<file path="config.mk">
export PLATFORM = asap7
export DESIGN_NAME = guess_entry_ctrl
export DESIGN_NICKNAME = d
export VERILOG_FILES = /design/src/rtl/guess_entry_ctrl_pkg.sv /design/src/rtl/guess_entry_ctrl_digit_bank.sv /design/src/rtl/guess_entry_ctrl.sv
export SDC_FILE = /design/constraint.sdc
export NUM_CORES = 1
export LEC_CHECK = 0
export BUFFER_PORTS_ARGS = -buffer_cell BUFx2_ASAP7_75t_R
export CAP_MARGIN = 15
export CORE_MARGIN = 1.2
export CORE_UTILIZATION = 51
export CORNER = TC
export CTS_CLUSTER_DIAMETER = 50
export CTS_CLUSTER_SIZE = 20
export DETAILED_ROUTE_END_ITERATION = 6
export GPL_TIMING_DRIVEN = 0
export PLACE_DENSITY = 0.85
export SLEW_MARGIN = 20
export SYNTH_ARGS = -nofsm -noshare
export SYNTH_HDL_FRONTEND = slang
export SYNTH_SLANG_ARGS = --single-unit
export TNS_END_PERCENT = 1
</file>
<file path="constraint.sdc">
# times in ps, capacitances in fF
create_clock -name clock -period 712 [get_ports clock]
set_input_delay 35.6 -clock clock [delete_from_list [all_inputs] [get_ports clock]]
set_output_delay 35.6 -clock clock [all_outputs]
set_load 2 [all_outputs]
</file>
<file path="src/rtl/guess_entry_ctrl_pkg.sv">
// Shared types and helpers for the guess-entry controller.
package guess_entry_ctrl_pkg;

    // Compare sequencer states
    typedef enum logic [1:0] {
        ST_IDLE = 2'd0,
        ST_CMP  = 2'd1,
        ST_DONE = 2'd2
    } cmp_state_t;

    localparam int GUESS_COUNT_W = 8;

    // Bits needed to hold the values 0..n-1 (never less than one bit)
    function automatic int count_w(input int n);
        return (n <= 2) ? 1 : $clog2(n);
    endfunction

endpackage

</file>
<file path="src/rtl/guess_entry_ctrl_digit_bank.sv">
// N_DIGITS x DIGIT_W digit register file with a single indexed write port.
module digit_bank
    import guess_entry_ctrl_pkg::*;
#(
    parameter  int N_DIGITS = 4,
    parameter  int DIGIT_W  = 4,
    localparam int AW       = count_w(N_DIGITS)
) (
    input  logic                        clock,
    input  logic                        reset,
    input  logic                        we,
    input  logic [AW-1:0]               waddr,
    input  logic [DIGIT_W-1:0]          wdata,
    output logic [N_DIGITS*DIGIT_W-1:0] data_flat
);

    // Write the addressed digit; all other digits hold
    always_ff @(posedge clock) begin
        if (reset) begin
            data_flat <= '0;
        end else if (we) begin
            for (int k = 0; k < N_DIGITS; k++) begin
                if (waddr == AW'(k)) begin
                    data_flat[k*DIGIT_W +: DIGIT_W] <= wdata;
                end
            end
        end
    end

endmodule

</file>
<file path="src/rtl/guess_entry_ctrl.sv">
// Code-breaker entry controller: keypad entry into secret/guess banks and a
// sequential one-position-per-cycle scorer producing exact (A) and
// misplaced (B) hit counts.
//
//   state   | meaning
//   IDLE    | waiting for a submit rising edge; entry allowed
//   CMP     | scoring guess position idx, one per cycle
//   DONE    | load counts, bump guess counter, update win
module guess_entry_ctrl
    import guess_entry_ctrl_pkg::*;
#(
    parameter  int N_DIGITS = 4,
    parameter  int DIGIT_W  = 4,
    parameter  int BASE     = 10,
    localparam int CUR_W    = count_w(N_DIGITS),
    localparam int CNT_W    = count_w(N_DIGITS + 1)
) (
    input  logic                        clock,
    input  logic                        reset,
    input  logic                        mode,
    input  logic                        key_valid,
    input  logic [DIGIT_W-1:0]          key_code,
    input  logic [N_DIGITS-1:0]         digit_sel_n,
    input  logic                        submit,
    output logic [CUR_W-1:0]            cursor,
    output logic [N_DIGITS*DIGIT_W-1:0] secret_flat,
    output logic [N_DIGITS*DIGIT_W-1:0] guess_flat,
    output logic                        busy,
    output logic                        result_valid,
    output logic [CNT_W-1:0]            a_count,
    output logic [CNT_W-1:0]            b_count,
    output logic                        win,
    output logic [GUESS_COUNT_W-1:0]    guess_count
);

    localparam logic [DIGIT_W:0]   BASE_L   = (DIGIT_W + 1)'(BASE);
    localparam logic [CUR_W-1:0]   LAST_POS = CUR_W'(N_DIGITS - 1);
    localparam logic [CNT_W-1:0]   FULL_HIT = CNT_W'(N_DIGITS);

    cmp_state_t         state, state_next;
    logic [CUR_W-1:0]   idx, idx_next, sel_idx, wr_pos;
    logic [CNT_W-1:0]   acc_a, acc_b, acc_a_next, acc_b_next;
    logic               submit_q, submit_edge, sel_any, key_ok;
    logic               wr_en, wr_secret, wr_guess, load_result;
    logic [DIGIT_W-1:0] g_dig, s_dig;
    logic               pos_hit, pos_mis;

    assign busy        = (state != ST_IDLE);
    assign submit_edge = submit & ~submit_q;
    assign sel_any     = ~&digit_sel_n;
    assign key_ok      = key_valid && ({1'b0, key_code} < BASE_L);
    assign wr_en       = key_ok && !busy;
    assign wr_secret   = wr_en && !mode;
    assign wr_guess    = wr_en && mode;

    // Highest-index pressed select button wins
    always_comb begin
        sel_idx = '0;
        for (int k = 0; k < N_DIGITS; k++) begin
            if (!digit_sel_n[k]) sel_idx = CUR_W'(k);
        end
    end

    // A select on the same edge as a key redirects that key's write
    assign wr_pos = sel_any ? sel_idx : cursor;

    // Cursor: follows selects, advances with wrap after each accepted key
    always_ff @(posedge clock) begin
        if (reset) begin
            cursor <= '0;
        end else if (!busy) begin
            if (key_ok) begin
                cursor <= (wr_pos == LAST_POS) ? '0 : wr_pos + 1'b1;
            end else if (sel_any) begin
                cursor <= sel_idx;
            end
        end
    end

    digit_bank #(.N_DIGITS(N_DIGITS), .DIGIT_W(DIGIT_W)) u_secret (
        .clock     (clock),
        .reset     (reset),
        .we        (wr_secret),
        .waddr     (wr_pos),
        .wdata     (key_code),
        .data_flat (secret_flat)
    );

    digit_bank #(.N_DIGITS(N_DIGITS), .DIGIT_W(DIGIT_W)) u_guess (
        .clock     (clock),
        .reset     (reset),
        .we        (wr_guess),
        .waddr     (wr_pos),
        .wdata     (key_code),
        .data_flat (guess_flat)
    );

    // Score guess position idx: exact hit, else any other secret digit matches
    always_comb begin
        g_dig   = '0;
        s_dig   = '0;
        pos_mis = 1'b0;
        for (int k = 0; k < N_DIGITS; k++) begin
            if (idx == CUR_W'(k)) begin
                g_dig = guess_flat[k*DIGIT_W +: DIGIT_W];
                s_dig = secret_flat[k*DIGIT_W +: DIGIT_W];
            end
        end
        for (int j = 0; j < N_DIGITS; j++) begin
            if ((idx != CUR_W'(j)) && (secret_flat[j*DIGIT_W +: DIGIT_W] == g_dig)) begin
                pos_mis = 1'b1;
            end
        end
        pos_hit = (g_dig == s_dig);
    end

    // Compare sequencer next-state and accumulator updates
    always_comb begin
        state_next  = state;
        idx_next    = idx;
        acc_a_next  = acc_a;
        acc_b_next  = acc_b;
        load_result = 1'b0;
        case (state)
            ST_IDLE: begin
                if (submit_edge) begin
                    state_next = ST_CMP;
                    idx_next   = '0;
                    acc_a_next = '0;
                    acc_b_next = '0;
                end
            end
            ST_CMP: begin
                if (pos_hit) begin
                    acc_a_next = acc_a + 1'b1;
                end else if (pos_mis) begin
                    acc_b_next = acc_b + 1'b1;
                end
                idx_next = idx + 1'b1;
                if (idx == LAST_POS) state_next = ST_DONE;
            end
            ST_DONE: begin
                state_next  = ST_IDLE;
                load_result = 1'b1;
            end
            default: state_next = ST_IDLE;
        endcase
    end

    // Sequencer registers; submit history resets high so a held submit is not an edge
    always_ff @(posedge clock) begin
        if (reset) begin
            state    <= ST_IDLE;
            idx      <= '0;
            acc_a    <= '0;
            acc_b    <= '0;
            submit_q <= 1'b1;
        end else begin
            state    <= state_next;
            idx      <= idx_next;
            acc_a    <= acc_a_next;
            acc_b    <= acc_b_next;
            submit_q <= submit;
        end
    end

    // Result registers: counts, pulse, saturating guess counter, sticky win
    always_ff @(posedge clock) begin
        if (reset) begin
            result_valid <= 1'b0;
            a_count      <= '0;
            b_count      <= '0;
            guess_count  <= '0;
            win          <= 1'b0;
        end else begin
            result_valid <= load_result;
            if (load_result) begin
                a_count <= acc_a;
                b_count <= acc_b;
                if (guess_count != '1) guess_count <= guess_count + 1'b1;
                if (acc_a == FULL_HIT) win <= 1'b1;
            end else if (wr_secret) begin
                win <= 1'b0;
            end
        end
    end

endmodule

</file>
==> impl_metrics.csv, run 1 <==
group,metric,value,unit
critical_path,timing.rr.start,"idx[0]",
hold_path,min_path_cells,3,
floorplanning,floorplan.die.width,12.51,um
clock_tree,clk_latency,63,ps
clock_tree,largest_buffer_count_on_any_clock_path,2,
hold_path,timing.hold.worst.start,"reset",
floorplanning,coreArea,97.63,um2
floorplanning,floorplan.die_area,156.5,um2
critical_path,cp-start-kind,"flip-flop",
timing,final_critical_path_setup_slack,326.8,ps
synthesis,syn_avg_cell_area,0.1247,um2
synthesis,synth-simple-area-share,23.64,%
clock_tree,cts_buffers,9,
drt,detail-route-antenna-nets,0,
placed_design,place.port_buffers,60,
synthesis,syn_inst,418,
critical_path,cp_slowest_cell,"DFFHQNx1_ASAP7_75t_R",
drt,detail_route.vias_per_cell,6.915,
synthesis,synth_fa_ha_area_share,0,%
placed_design,gp_congestion,0.5927,
critical_path,path_common_cell,"OR4x1_ASAP7_75t_R",
clock_tree,htree_num_levels,3,
timing,maxSlewViolCount,0,
grt,grt_pass1_vias,3586,
floorplanning,io_pins,64,
drt,wl_per_cell,1.926,um
clock_tree,clock-root-buffer,"BUFx2_ASAP7_75t_R",
grt,overall_fraction_of_global_route_tracks_in_use,8.743,%
synthesis,synth_warnings,1,
timing,timing.max_slew.rel_slack,78.42,%
timing,final_min_period_over_clock_period,54.10,%
critical_path,critical_path.max_stage_delay,81,ps
flow_run,timing.max_cap.violations,0,
pwr,leakagePower,60.62,nW
synthesis,ys_seq_area_share,34.13,%
critical_path,crit_fanout,10,
pwr,ir_worst_vdd,1189,uV
grt,grt-ovfl-total,0,
synthesis,synth-xor-area-share,6.769,%
final_layout,utilization_of_the_core_after_routing,61.98,%
final_layout,fill_cells,489,
clock_tree,clk_transition_reported_paths,32,ps
synthesis,cell_area_after_synthesis,52.12,um2
timing,hold_fails_final_rpt,0,
drt,drcViolationCount,0,
timing,final.min_clock_period,385.2,ps
clock_tree,cts_tree,"done",
synthesis,main_combinational_cell_family_by_area_after_synthesis,"compound AO/OA/AOI/OAI gates",
timing,hold-worst-slack,8.655,ps
drt,num_vias,3921,
synthesis,yosysUniqueCellTypes,30,
clock_tree,post-cts-setup-buffer-count,0,
critical_path,critical_path_arrival,435,ps
hold_path,path_class_of_the_lowest_slack_min_delay_path,"input pin to flip-flop",
pwr,fin_total_pwr,0.2280,mW
run_status,outcome,"finished clean",
placed_design,dpl.hpwl,854,um
critical_path,rr_endpoint,"acc_b[1]",
grt,largest_net_degree_at_the_start_of_global_routing,11,
critical_path,timing.setup.critical_path_class,"flip-flop to flip-flop",
critical_path,worst-r2r-setup-slack,327,ps
timing,timing.setup.tns,0,ps
timing,tightestPinTransition,69.06,ps
final_layout,area_delta_synth_final,16.09,%
critical_path,cp_cell_sequence,"INVx3, BUFx6f, AOI211x1, OR4x1, AO21x1, OR4x1, AND2x4, OA211x2, AOI21x1",
final_layout,antenna_cells,0,
hold_path,min_delay_worst_endpoint,"result_valid",
floorplanning,chipHeight,12.51,um
grt,first_pass_grt_wire_length,1736,um
critical_path,critPathRequiredTime,762,ps
synthesis,synth_nets,431,
timing,grt_setup_unrepaired,"false",
drt,drtPass1Iterations,4,
pwr,pwr_density_cell,3769,nW/um2
critical_path,cpLargestDelayFamily,"simple AND/OR/NAND/NOR gates",
critical_path,crit_buf_inv,2,
critical_path,cp-end-kind,"flip-flop",
synthesis,postSynthRegisterBits,61,
drt,wl,1092,um
timing,clock.fmax,2596,MHz
timing,timing.clock.skew,6.321,ps
drt,drtIter0Drc,71,
critical_path,r2r.worst_path.cells,9,
clock_tree,tritoncts_num_sinks,61,
final_layout,drive_gt1_share,45.05,%
timing,finalSetupViolCount,0,
final_layout,nNetsFinal,503,
floorplanning,fp-row-count,36,
floorplanning,initial_core_util,53.39,%
placed_design,pre_cts_slack,330.8,ps
synthesis,synth_compound_area_share,25.68,%
==> synth_stat cells, drive strengths merged <==
library cell / count / area, um2
OR3: 16 / 1.400
AO211: 8 / 1.866
AO31: 1 / 0.2333
AOI211: 6 / 1.050
NAND2: 57 / 4.986
OAI22: 1 / 0.1458
AO22: 1 / 0.1312
AO21: 22 / 1.925
XNOR2: 22 / 3.528
AND3: 9 / 0.7873
BUF: 27 / 2.245
DFFHQN: 61 / 17.79
INV: 64 / 2.858
NOR2: 12 / 1.050
AOI21: 3 / 0.3499
AND5: 1 / 0.1166
OR4: 5 / 0.5103
OR5: 1 / 0.1166
OR2: 5 / 0.4374
AND4: 7 / 0.7144
OA21: 9 / 0.9185
OA211: 53 / 6.182
AND2: 19 / 1.720
OAI21: 5 / 0.5832
NAND3: 3 / 0.4811
==> how the worst max path moves through the flow <==
stage	start	end	slack (ps)	cells past startpoint
floorplan	idx[0]	acc_b[1]	352	9
detailed placement	idx[0]	acc_b[1]	331	9
global placement	idx[0]	acc_b[1]	331	9
global route	idx[0]	acc_b[1]	319	9
finish	idx[0]	acc_b[1]	327	9
CTS	idx[0]	acc_b[1]	330	9
==> area by class of cell <==
class	count	area [um2]	share of cell area, %
Tap cell	72	2.100	3.470
Buffer	27	2.245	3.711
Clock buffer	15	1.764	2.916
Sequential cell	61	17.79	29.40
Timing Repair Buffer	61	4.447	7.349
Multi-Input combinational cell	266	29.23	48.31
Clock inverter	1	0.07290	0.1205
Inverter	64	2.858	4.723
==> worst register-to-register path, stage by stage (launching register included) <==
cell and delay (ps):
DFFHQNx1_ASAP7_75t_R 81, INVx3_ASAP7_75t_R 30, BUFx6f_ASAP7_75t_R 29, AOI211x1_ASAP7_75t_R 32
OR4x1_ASAP7_75t_R 45, AO21x1_ASAP7_75t_R 21, OR4x1_ASAP7_75t_R 55, AND2x4_ASAP7_75t_R 33
OA211x2_ASAP7_75t_R 36, AOI21x1_ASAP7_75t_R 13
==> registers in the layout, indices dropped and copies added, names as in the netlist, 3 cells and up <==
name / cells
guess_count: 8
b_count: 3
acc_b: 3
u_guess.data_flat: 16
acc_a: 3
a_count: 3
u_secret.data_flat: 16
==> cells in the final DEF (no fill, tap or decap), drive strengths merged, types with 6 or more instances in the layout <==
cell type | Yosys | final
AO211 | 8 | 8
INV | 64 | 65
BUF | 27 | 103
AOI211 | 6 | 6
OA21 | 9 | 9
AND2 | 19 | 19
NAND2 | 57 | 57
NOR2 | 12 | 12
DFFHQN | 61 | 61
XNOR2 | 22 | 22
AO21 | 22 | 22
AND4 | 7 | 7
OR3 | 16 | 16
AND3 | 9 | 9
OA211 | 53 | 53
==> cells by family (layout without fill, tap and decap cells) <==
group | after synthesis | count (layout)
compound gates | 109 | 109
xor+xnor | 22 | 22
buf+inv | 91 | 168
simple gates | 135 | 135
flops | 61 | 61
==> through the flow <==
stage | cell area [um2] | cells
3_3_place_gp | 58.60 | 550
2_1_floorplan | 52.12 | 418
3_5_place_dp | 58.60 | 550
4_1_cts | 60.51 | 567
5_1_grt | 60.51 | 567
6_report | 60.51 | 567
==> report_power, final <==
group	switching (mW)	internal, mW	total, mW
logic	0.0190	0.0202	0.0393
clock network	0.0370	0.0440	0.0810
registers	0.00330	0.104	0.108
total	0.0594	0.169	0.228
==> layer usage <==
| layer | vias up | wire length [um] | global-route usage (%) |
|---|---|---|---|
| M7 | - | 0 | 0 |
| M6 | 0 | 0 | 0 |
| M5 | 2 | 47 | 2.914 |
| M4 | 45 | 91 | 2.619 |
| M3 | 223 | 519 | 17.17 |
| M2 | 2104 | 434 | 19.91 |
| M1 | 1547 | - | - |
==> timing repair <==
item                      4_1_cts  5_1_grt
hold endpoints to repair        1        0
gates resized for setup         0        0
hold buffers                    1        0
Power figures use the tool's default switching activity.
==> inputs of run 2 (changes only) <==
--- a/config.mk
+++ b/config.mk
@@ -5,6 +5,7 @@
 export SDC_FILE = /design/constraint.sdc
 export NUM_CORES = 1
 export LEC_CHECK = 0
+export ABC_AREA = 1
 export BUFFER_PORTS_ARGS = -buffer_cell BUFx2_ASAP7_75t_R
 export CAP_MARGIN = 15
 export CORE_MARGIN = 1.2
==> constraint.sdc (replaced) <==
# times in ps, capacitances in fF
create_clock -name clock -period 400 [get_ports clock]
set_input_delay 20 -clock clock [delete_from_list [all_inputs] [get_ports clock]]
set_output_delay 20 -clock clock [all_outputs]
set_load 2 [all_outputs]
==> run 2 against run 1 <==
Die area is 5.2% higher. Setup slack worse by 280 ps. Sequential share of layout area is 1.9 points lower. Global-route usage is 0.63 points lower. Register-to-register slack worse by 280 ps. Total power is 80% higher. Design area is 7.1% higher. Non-clock buffer count is 9 lower.
==> impl_metrics.csv, run 2 <==
group,metric,value,unit
drt,detail-route-antenna-nets,0,
pwr,pwr_density_cell,6336,nW/um2
grt,grt-ovfl-total,0,
timing,timing.max_slew.rel_slack,68.82,%
timing,tightestPinTransition,99.77,ps
floorplanning,floorplan.die.width,12.83,um
timing,hold-worst-slack,16.08,ps
drt,m4WireLength,88,um
clock_tree,htree_num_levels,3,
timing,timing.clock.skew,6.198,ps
timing,grt_setup_unrepaired,"false",
pwr,net_switching_power_figure,0.1090,mW
synthesis,synthFlopType,"DFFHQNx1_ASAP7_75t_R",
drt,drtPass1Iterations,4,
pwr,ir_worst_vdd,3145,uV
synthesis,ys_seq_area_share,32.04,%
critical_path,timing.setup.critical_path_class,"flip-flop to flip-flop",
pwr,switching_share,26.57,%
pwr,power.share.clock,38.3,%
final_layout,register_area,17.79,um2
final_layout,fill_cells,559,
timing,final_min_period_over_clock_period,87.40,%
timing,hold_fails_final_rpt,0,
pwr,pwr-share-comb,15.4,%
final_layout,antenna_cells,0,
drt,num_vias,3918,
grt,first_pass_grt_wire_length,1719,um
critical_path,critical_path_arrival,401,ps
final_layout,leading_cell_type_in_the_layout_fill_and_taps_excluded,"BUFx2_ASAP7_75t_R",
critical_path,cp-end-kind,"flip-flop",
floorplanning,coreArea,106.4,um2
critical_path,crit_fanout,7,
clock_tree,cts_tree,"done",
pwr,leakagePower,66.68,nW
clock_tree,clock-root-buffer,"BUFx2_ASAP7_75t_R",
final_layout,area_delta_synth_final,16.67,%
clock_tree,clk_latency,63,ps
clock_tree,clk_transition_reported_paths,30,ps
placed_design,place.port_buffers,63,
grt,overall_fraction_of_global_route_tracks_in_use,8.112,%
flow_run,timing.max_cap.violations,0,
run_status,outcome,"finished clean",
floorplanning,floorplan.die_area,164.7,um2
synthesis,syn_avg_cell_area,0.1228,um2
drt,detail_route.vias_per_cell,6.392,
synthesis,synthTopCellsByArea,"DFFHQNx1_ASAP7_75t_R, NAND2x1_ASAP7_75t_R, OA211x2_ASAP7_75t_R, NOR2x1_ASAP7_75t_R, INVx1_ASAP7_75t_R",
synthesis,yosysTopAreaCellShare,32.04,%
timing,final.min_clock_period,349.6,ps
critical_path,cp-start-kind,"flip-flop",
final_layout,drive_gt1_share,40.97,%
critical_path,r2r.worst_path.cells,14,
placed_design,numPlacedInstances,591,
placed_design,dpl.hpwl,855.1,um
final_layout,final_cell_mix,"BUFx2_ASAP7_75t_R, INVx1_ASAP7_75t_R, NAND2x1_ASAP7_75t_R",
synthesis,postSynthRegisterBits,61,
hold_path,path_class_of_the_lowest_slack_min_delay_path,"input pin to flip-flop",
final_layout,nNetsFinal,545,
timing,finalSetupViolCount,0,
hold_path,min_path_cells,5,
grt,grt_pass1_vias,3704,
pwr,internal-power,0.3013,mW
final_layout,fin_cells,613,
pwr,seq_power_share,46.2,%
drt,drcViolationCount,0,
drt,drtIter0Drc,52,
clock_tree,cts_buffers,9,
synthesis,yosysUniqueCellTypes,36,
clock_tree,post-cts-setup-buffer-count,0,
drt,wl,1059,um
clock_tree,largest_buffer_count_on_any_clock_path,2,
drt,m3_wirelength,509,um
synthesis,synth_nets,465,
placed_design,gp_congestion,0.5316,
drt,route.layer.m2.wl,416,um
synthesis,syn_inst,452,
synthesis,synth_largest_area_cell,"DFFHQNx1_ASAP7_75t_R",
critical_path,critPathRequiredTime,451,ps
grt,largest_net_degree_at_the_start_of_global_routing,11,
timing,maxSlewViolCount,0,
final_layout,largest_registers_in_the_final_layout,"u_guess.data_flat (16), u_secret.data_flat (16), guess_count (8)",
clock_tree,tritoncts_num_sinks,61,
synthesis,synthArstFlopShare,0,%
synthesis,cell_area_after_synthesis,55.52,um2
synthesis,post-synth-top-count-cell,"INVx1_ASAP7_75t_R",
floorplanning,initial_core_util,52.19,%
floorplanning,chipHeight,12.83,um
final_layout,multiInputGateArea,32.21,um2
floorplanning,fp-row-count,38,
timing,timing.setup.tns,0,ps
synthesis,synth_warnings,1,
floorplanning,io_pins,64,
synthesis,synthTopCellsByCount,"INVx1_ASAP7_75t_R, NAND2x1_ASAP7_75t_R, DFFHQNx1_ASAP7_75t_R",
timing,clock.fmax,2860,MHz
drt,wl_per_cell,1.728,um
final_layout,utilization_of_the_core_after_routing,60.90,%
run 2: power groups by stage:
stage	Sequential, mW	Clock [mW]	Combinational, mW
final	0.190	0.157	0.0633
after global routing	0.190	0.163	0.0665
after CTS	0.190	0.158	0.0635
after detailed placement	0.198	0	0.0624
after global placement	0.198	0	0.0617
after floorplan	0.197	0	0.0510
run 2: per-stage QoR:
stage          cell area (um2)  total power, mW  setup WS, ps
2_1_floorplan            55.52           0.2484         77.12
3_3_place_gp             62.33           0.2595         56.66
3_5_place_dp             62.33           0.2603         52.29
4_1_cts                  64.78           0.4113         51.17
5_1_grt                  64.78           0.4197         34.94
6_report                 64.78           0.4104         50.40
run 2: final timing paths:
kind,from,to,slack (ps)
worst max register to register,idx[1],acc_b[0],50
worst max-delay path,idx[1],acc_b[0],50
worst min register to register,acc_a[2],acc_a[2],51
worst min-delay path,reset,a_count[0],16
run 2: what timing repair did:
action                    CTS  global route
hold endpoints to repair    5             0
hold buffers                6             0
gates resized for setup     0             0
run 2: logic make-up after synthesis:
group,synth area share [%]
simple gates,30.83
compound gates,22.22
flops,32.04
buf+inv,9.953
xor+xnor,4.963
run 2: final cells by class:
type | count | area share [%]
buffer | 10 | 2.273
clock buffer | 16 | 3.106
inverter | 87 | 6.257
multi-input combinational | 294 | 49.72
sequential | 61 | 27.46
tap | 76 | 3.421
timing repair buffer | 69 | 7.765
run 2: worst max-delay path, stage by stage (launching register included):
cell	delay, ps
DFFHQNx1_ASAP7_75t_R	64
BUFx12f_ASAP7_75t_R	28
INVx8_ASAP7_75t_R	13
NOR2x2_ASAP7_75t_R	21
NAND2x1_ASAP7_75t_R	28
OAI21x1_ASAP7_75t_R	21
NOR2x2_ASAP7_75t_R	20
XOR2x2_ASAP7_75t_R	33
NAND2x2_ASAP7_75t_R	16
INVx2_ASAP7_75t_R	9
NAND2x1_ASAP7_75t_R	12
NAND2x1_ASAP7_75t_R	12
OAI21x1_ASAP7_75t_R	23
NOR2x1_ASAP7_75t_R	21
NOR2x2_ASAP7_75t_R	12
run 2: per-layer routing:
| layer | share of wire, % | global-route usage [%] |
|---|---|---|
| M2 | 39 | 17.81 |
| M3 | 48 | 16.22 |
| M4 | 8.3 | 2.541 |
| M5 | 4.2 | 3.017 |
| M6 | 0 | 0 |
| M7 | 0 | 0 |
==> inputs of run 3 (changes only) <==
==> constraint.sdc (replaced) <==
# times in ps, capacitances in fF
create_clock -name clock -period 400 [get_ports clock]
set_input_delay 100 -clock clock [delete_from_list [all_inputs] [get_ports clock]]
set_output_delay 100 -clock clock [all_outputs]
set_load 2 [all_outputs]
==> run 3 against run 2 <==
Clock power about the same. Clock skew is 0.39 ps higher. Via count barely moved. Total power shrank 0.25%. Sequential cell count unchanged. Highest routed layer unchanged.
==> impl_metrics.csv, run 3 (synthesized netlist as in run 2, its figures left out) <==
group,metric,value,unit
floorplanning,coreArea,106.4,um2
placed_design,gp_congestion,0.5316,
final_layout,fill_cells,560,
pwr,pwr_density_cell,6363,nW/um2
timing,maxSlewViolCount,0,
placed_design,pre_cts_slack,21.80,ps
final_layout,area_delta_synth_final,15.89,%
clock_tree,clk_transition_reported_paths,33,ps
timing,grt_setup_unrepaired,"false",
floorplanning,chipHeight,12.83,um
final_layout,leading_cell_type_in_the_layout_fill_and_taps_excluded,"INVx1_ASAP7_75t_R",
clock_tree,post-cts-setup-buffer-count,0,
drt,detail-route-antenna-nets,0,
critical_path,cp-end-kind,"flip-flop",
clock_tree,clk_latency,64,ps
critical_path,cp-start-kind,"flip-flop",
floorplanning,initial_core_util,52.19,%
critical_path,crit_fanout,8,
timing,hold-worst-slack,50.82,ps
timing,finalSetupViolCount,0,
placed_design,place.port_buffers,63,
clock_tree,tritoncts_num_sinks,61,
timing,final_min_period_over_clock_period,87.50,%
timing,timing.setup.tns,0,ps
placed_design,dpl.hpwl,855.1,um
grt,first_pass_grt_wire_length,1713,um
final_layout,drive_gt1_share,40.30,%
clock_tree,cts_buffers,9,
final_layout,antenna_cells,0,
floorplanning,floorplan.die.width,12.83,um
drt,wl,1051,um
drt,num_vias,3915,
placed_design,placed_area,62.33,um2
run_status,outcome,"finished clean",
floorplanning,floorplan.die_area,164.7,um2
clock_tree,clock-root-buffer,"BUFx2_ASAP7_75t_R",
clock_tree,htree_num_levels,3,
final_layout,finalInstanceArea,64.34,um2
drt,drcViolationCount,0,
pwr,leakagePower,66.25,nW
floorplanning,io_pins,64,
clock_tree,cts_tree,"done",
drt,wl_per_cell,1.731,um
drt,drtIter0Drc,63,
grt,grt-ovfl-total,0,
grt,overall_fraction_of_global_route_tracks_in_use,8.091,%
timing,tightestPinTransition,98.19,ps
pwr,ir_worst_vdd,3121,uV
timing,hold_fails_final_rpt,0,
hold_path,path_class_of_the_lowest_slack_min_delay_path,"flip-flop to flip-flop",
critical_path,critical_path_arrival,401,ps
timing,timing.max_slew.rel_slack,69.32,%
grt,largest_net_degree_at_the_start_of_global_routing,11,
timing,timing.clock.skew,6.586,ps
timing,final.min_clock_period,350.0,ps
grt,grt_pass1_vias,3682,
timing,final_critical_path_setup_slack,50.00,ps
drt,drtPass1Iterations,4,
flow_run,timing.max_cap.violations,0,
final_layout,nNetsFinal,539,
critical_path,critPathRequiredTime,451,ps
drt,detail_route.vias_per_cell,6.450,
final_layout,largest_registers_in_the_final_layout,"u_guess.data_flat (16), u_secret.data_flat (16), guess_count (8)",
clock_tree,ctsResizeCount,0,
critical_path,timing.setup.critical_path_class,"flip-flop to flip-flop",
final_layout,final_cell_mix,"INVx1_ASAP7_75t_R, BUFx2_ASAP7_75t_R, NAND2x1_ASAP7_75t_R",
clock_tree,postCtsHoldBufs,0,
floorplanning,fp-row-count,38,
timing,clock.fmax,2857,MHz
clock_tree,largest_buffer_count_on_any_clock_path,2,
run 3: cell count changes in the layout (fill, tap and decap cells not counted):
cell / before / now
BUFx2_ASAP7_75t_R: 83 / 77
run 3: metrics by stage:
stage                     instances  power [mW]  utilization, %
final                           607      0.4094           60.49
after global routing            607      0.4187           60.49
after CTS                       607      0.4103           60.49
after detailed placement        591      0.2603           58.59
after global placement          591      0.2595           58.59
after floorplan                 452      0.2484               -
run 3: routing by layer:
layer	vias up	routed length [um]	GRT usage [%]	part of all wire, %
M2	2074	402	17.68	38
M1	1586	-	-	-
M3	206	510	16.21	49
M7	-	0	0	0
M6	0	0	0	0
M5	0	45	3.042	4.3
M4	49	92	2.565	8.8
run 3: cell type report:
| cell class | count | area [um2] | area share, % |
|---|---|---|---|
| well taps | 76 | 2.216 | 3.444 |
| multi-input cells | 294 | 32.21 | 50.06 |
| clock buffers | 16 | 2.012 | 3.127 |
| inverters | 87 | 4.053 | 6.300 |
| plain buffers | 10 | 1.473 | 2.289 |
| flip-flops and latches | 61 | 17.79 | 27.65 |
| repair buffers | 63 | 4.593 | 7.138 |
run 3: path summary, 6_finish.rpt:
kind,slack [ps],cells past startpoint,end,start
setup / recovery,50,13,acc_b[2],idx[0]
hold / removal,51,1,acc_a[2],acc_a[2]
setup reg to reg,50,13,acc_b[2],idx[0]
hold reg to reg,51,1,acc_a[2],acc_a[2]
run 3: worst max-delay path: stages, from the launching register on:
cell and delay [ps]:
DFFHQNx1_ASAP7_75t_R 65, BUFx12f_ASAP7_75t_R 28, NOR2x2_ASAP7_75t_R 18, INVx1_ASAP7_75t_R 35, OAI21x1_ASAP7_75t_R 28, NOR2x2_ASAP7_75t_R 20
XOR2x1_ASAP7_75t_R 30, OAI21x1_ASAP7_75t_R 12, NOR2x1_ASAP7_75t_R 17, NOR2x2_ASAP7_75t_R 16, INVx2_ASAP7_75t_R 9, OAI21x1_ASAP7_75t_R 22
NOR2x1_ASAP7_75t_R 21, NOR2x2_ASAP7_75t_R 12
run 3: report_power, final:
group / internal, mW / switching, mW / leakage [nW]
logic: 0.0248 / 0.0374 / 50.2
registers: 0.186 / 0.00381 / 13.4
clock network: 0.0898 / 0.0676 / 2.59
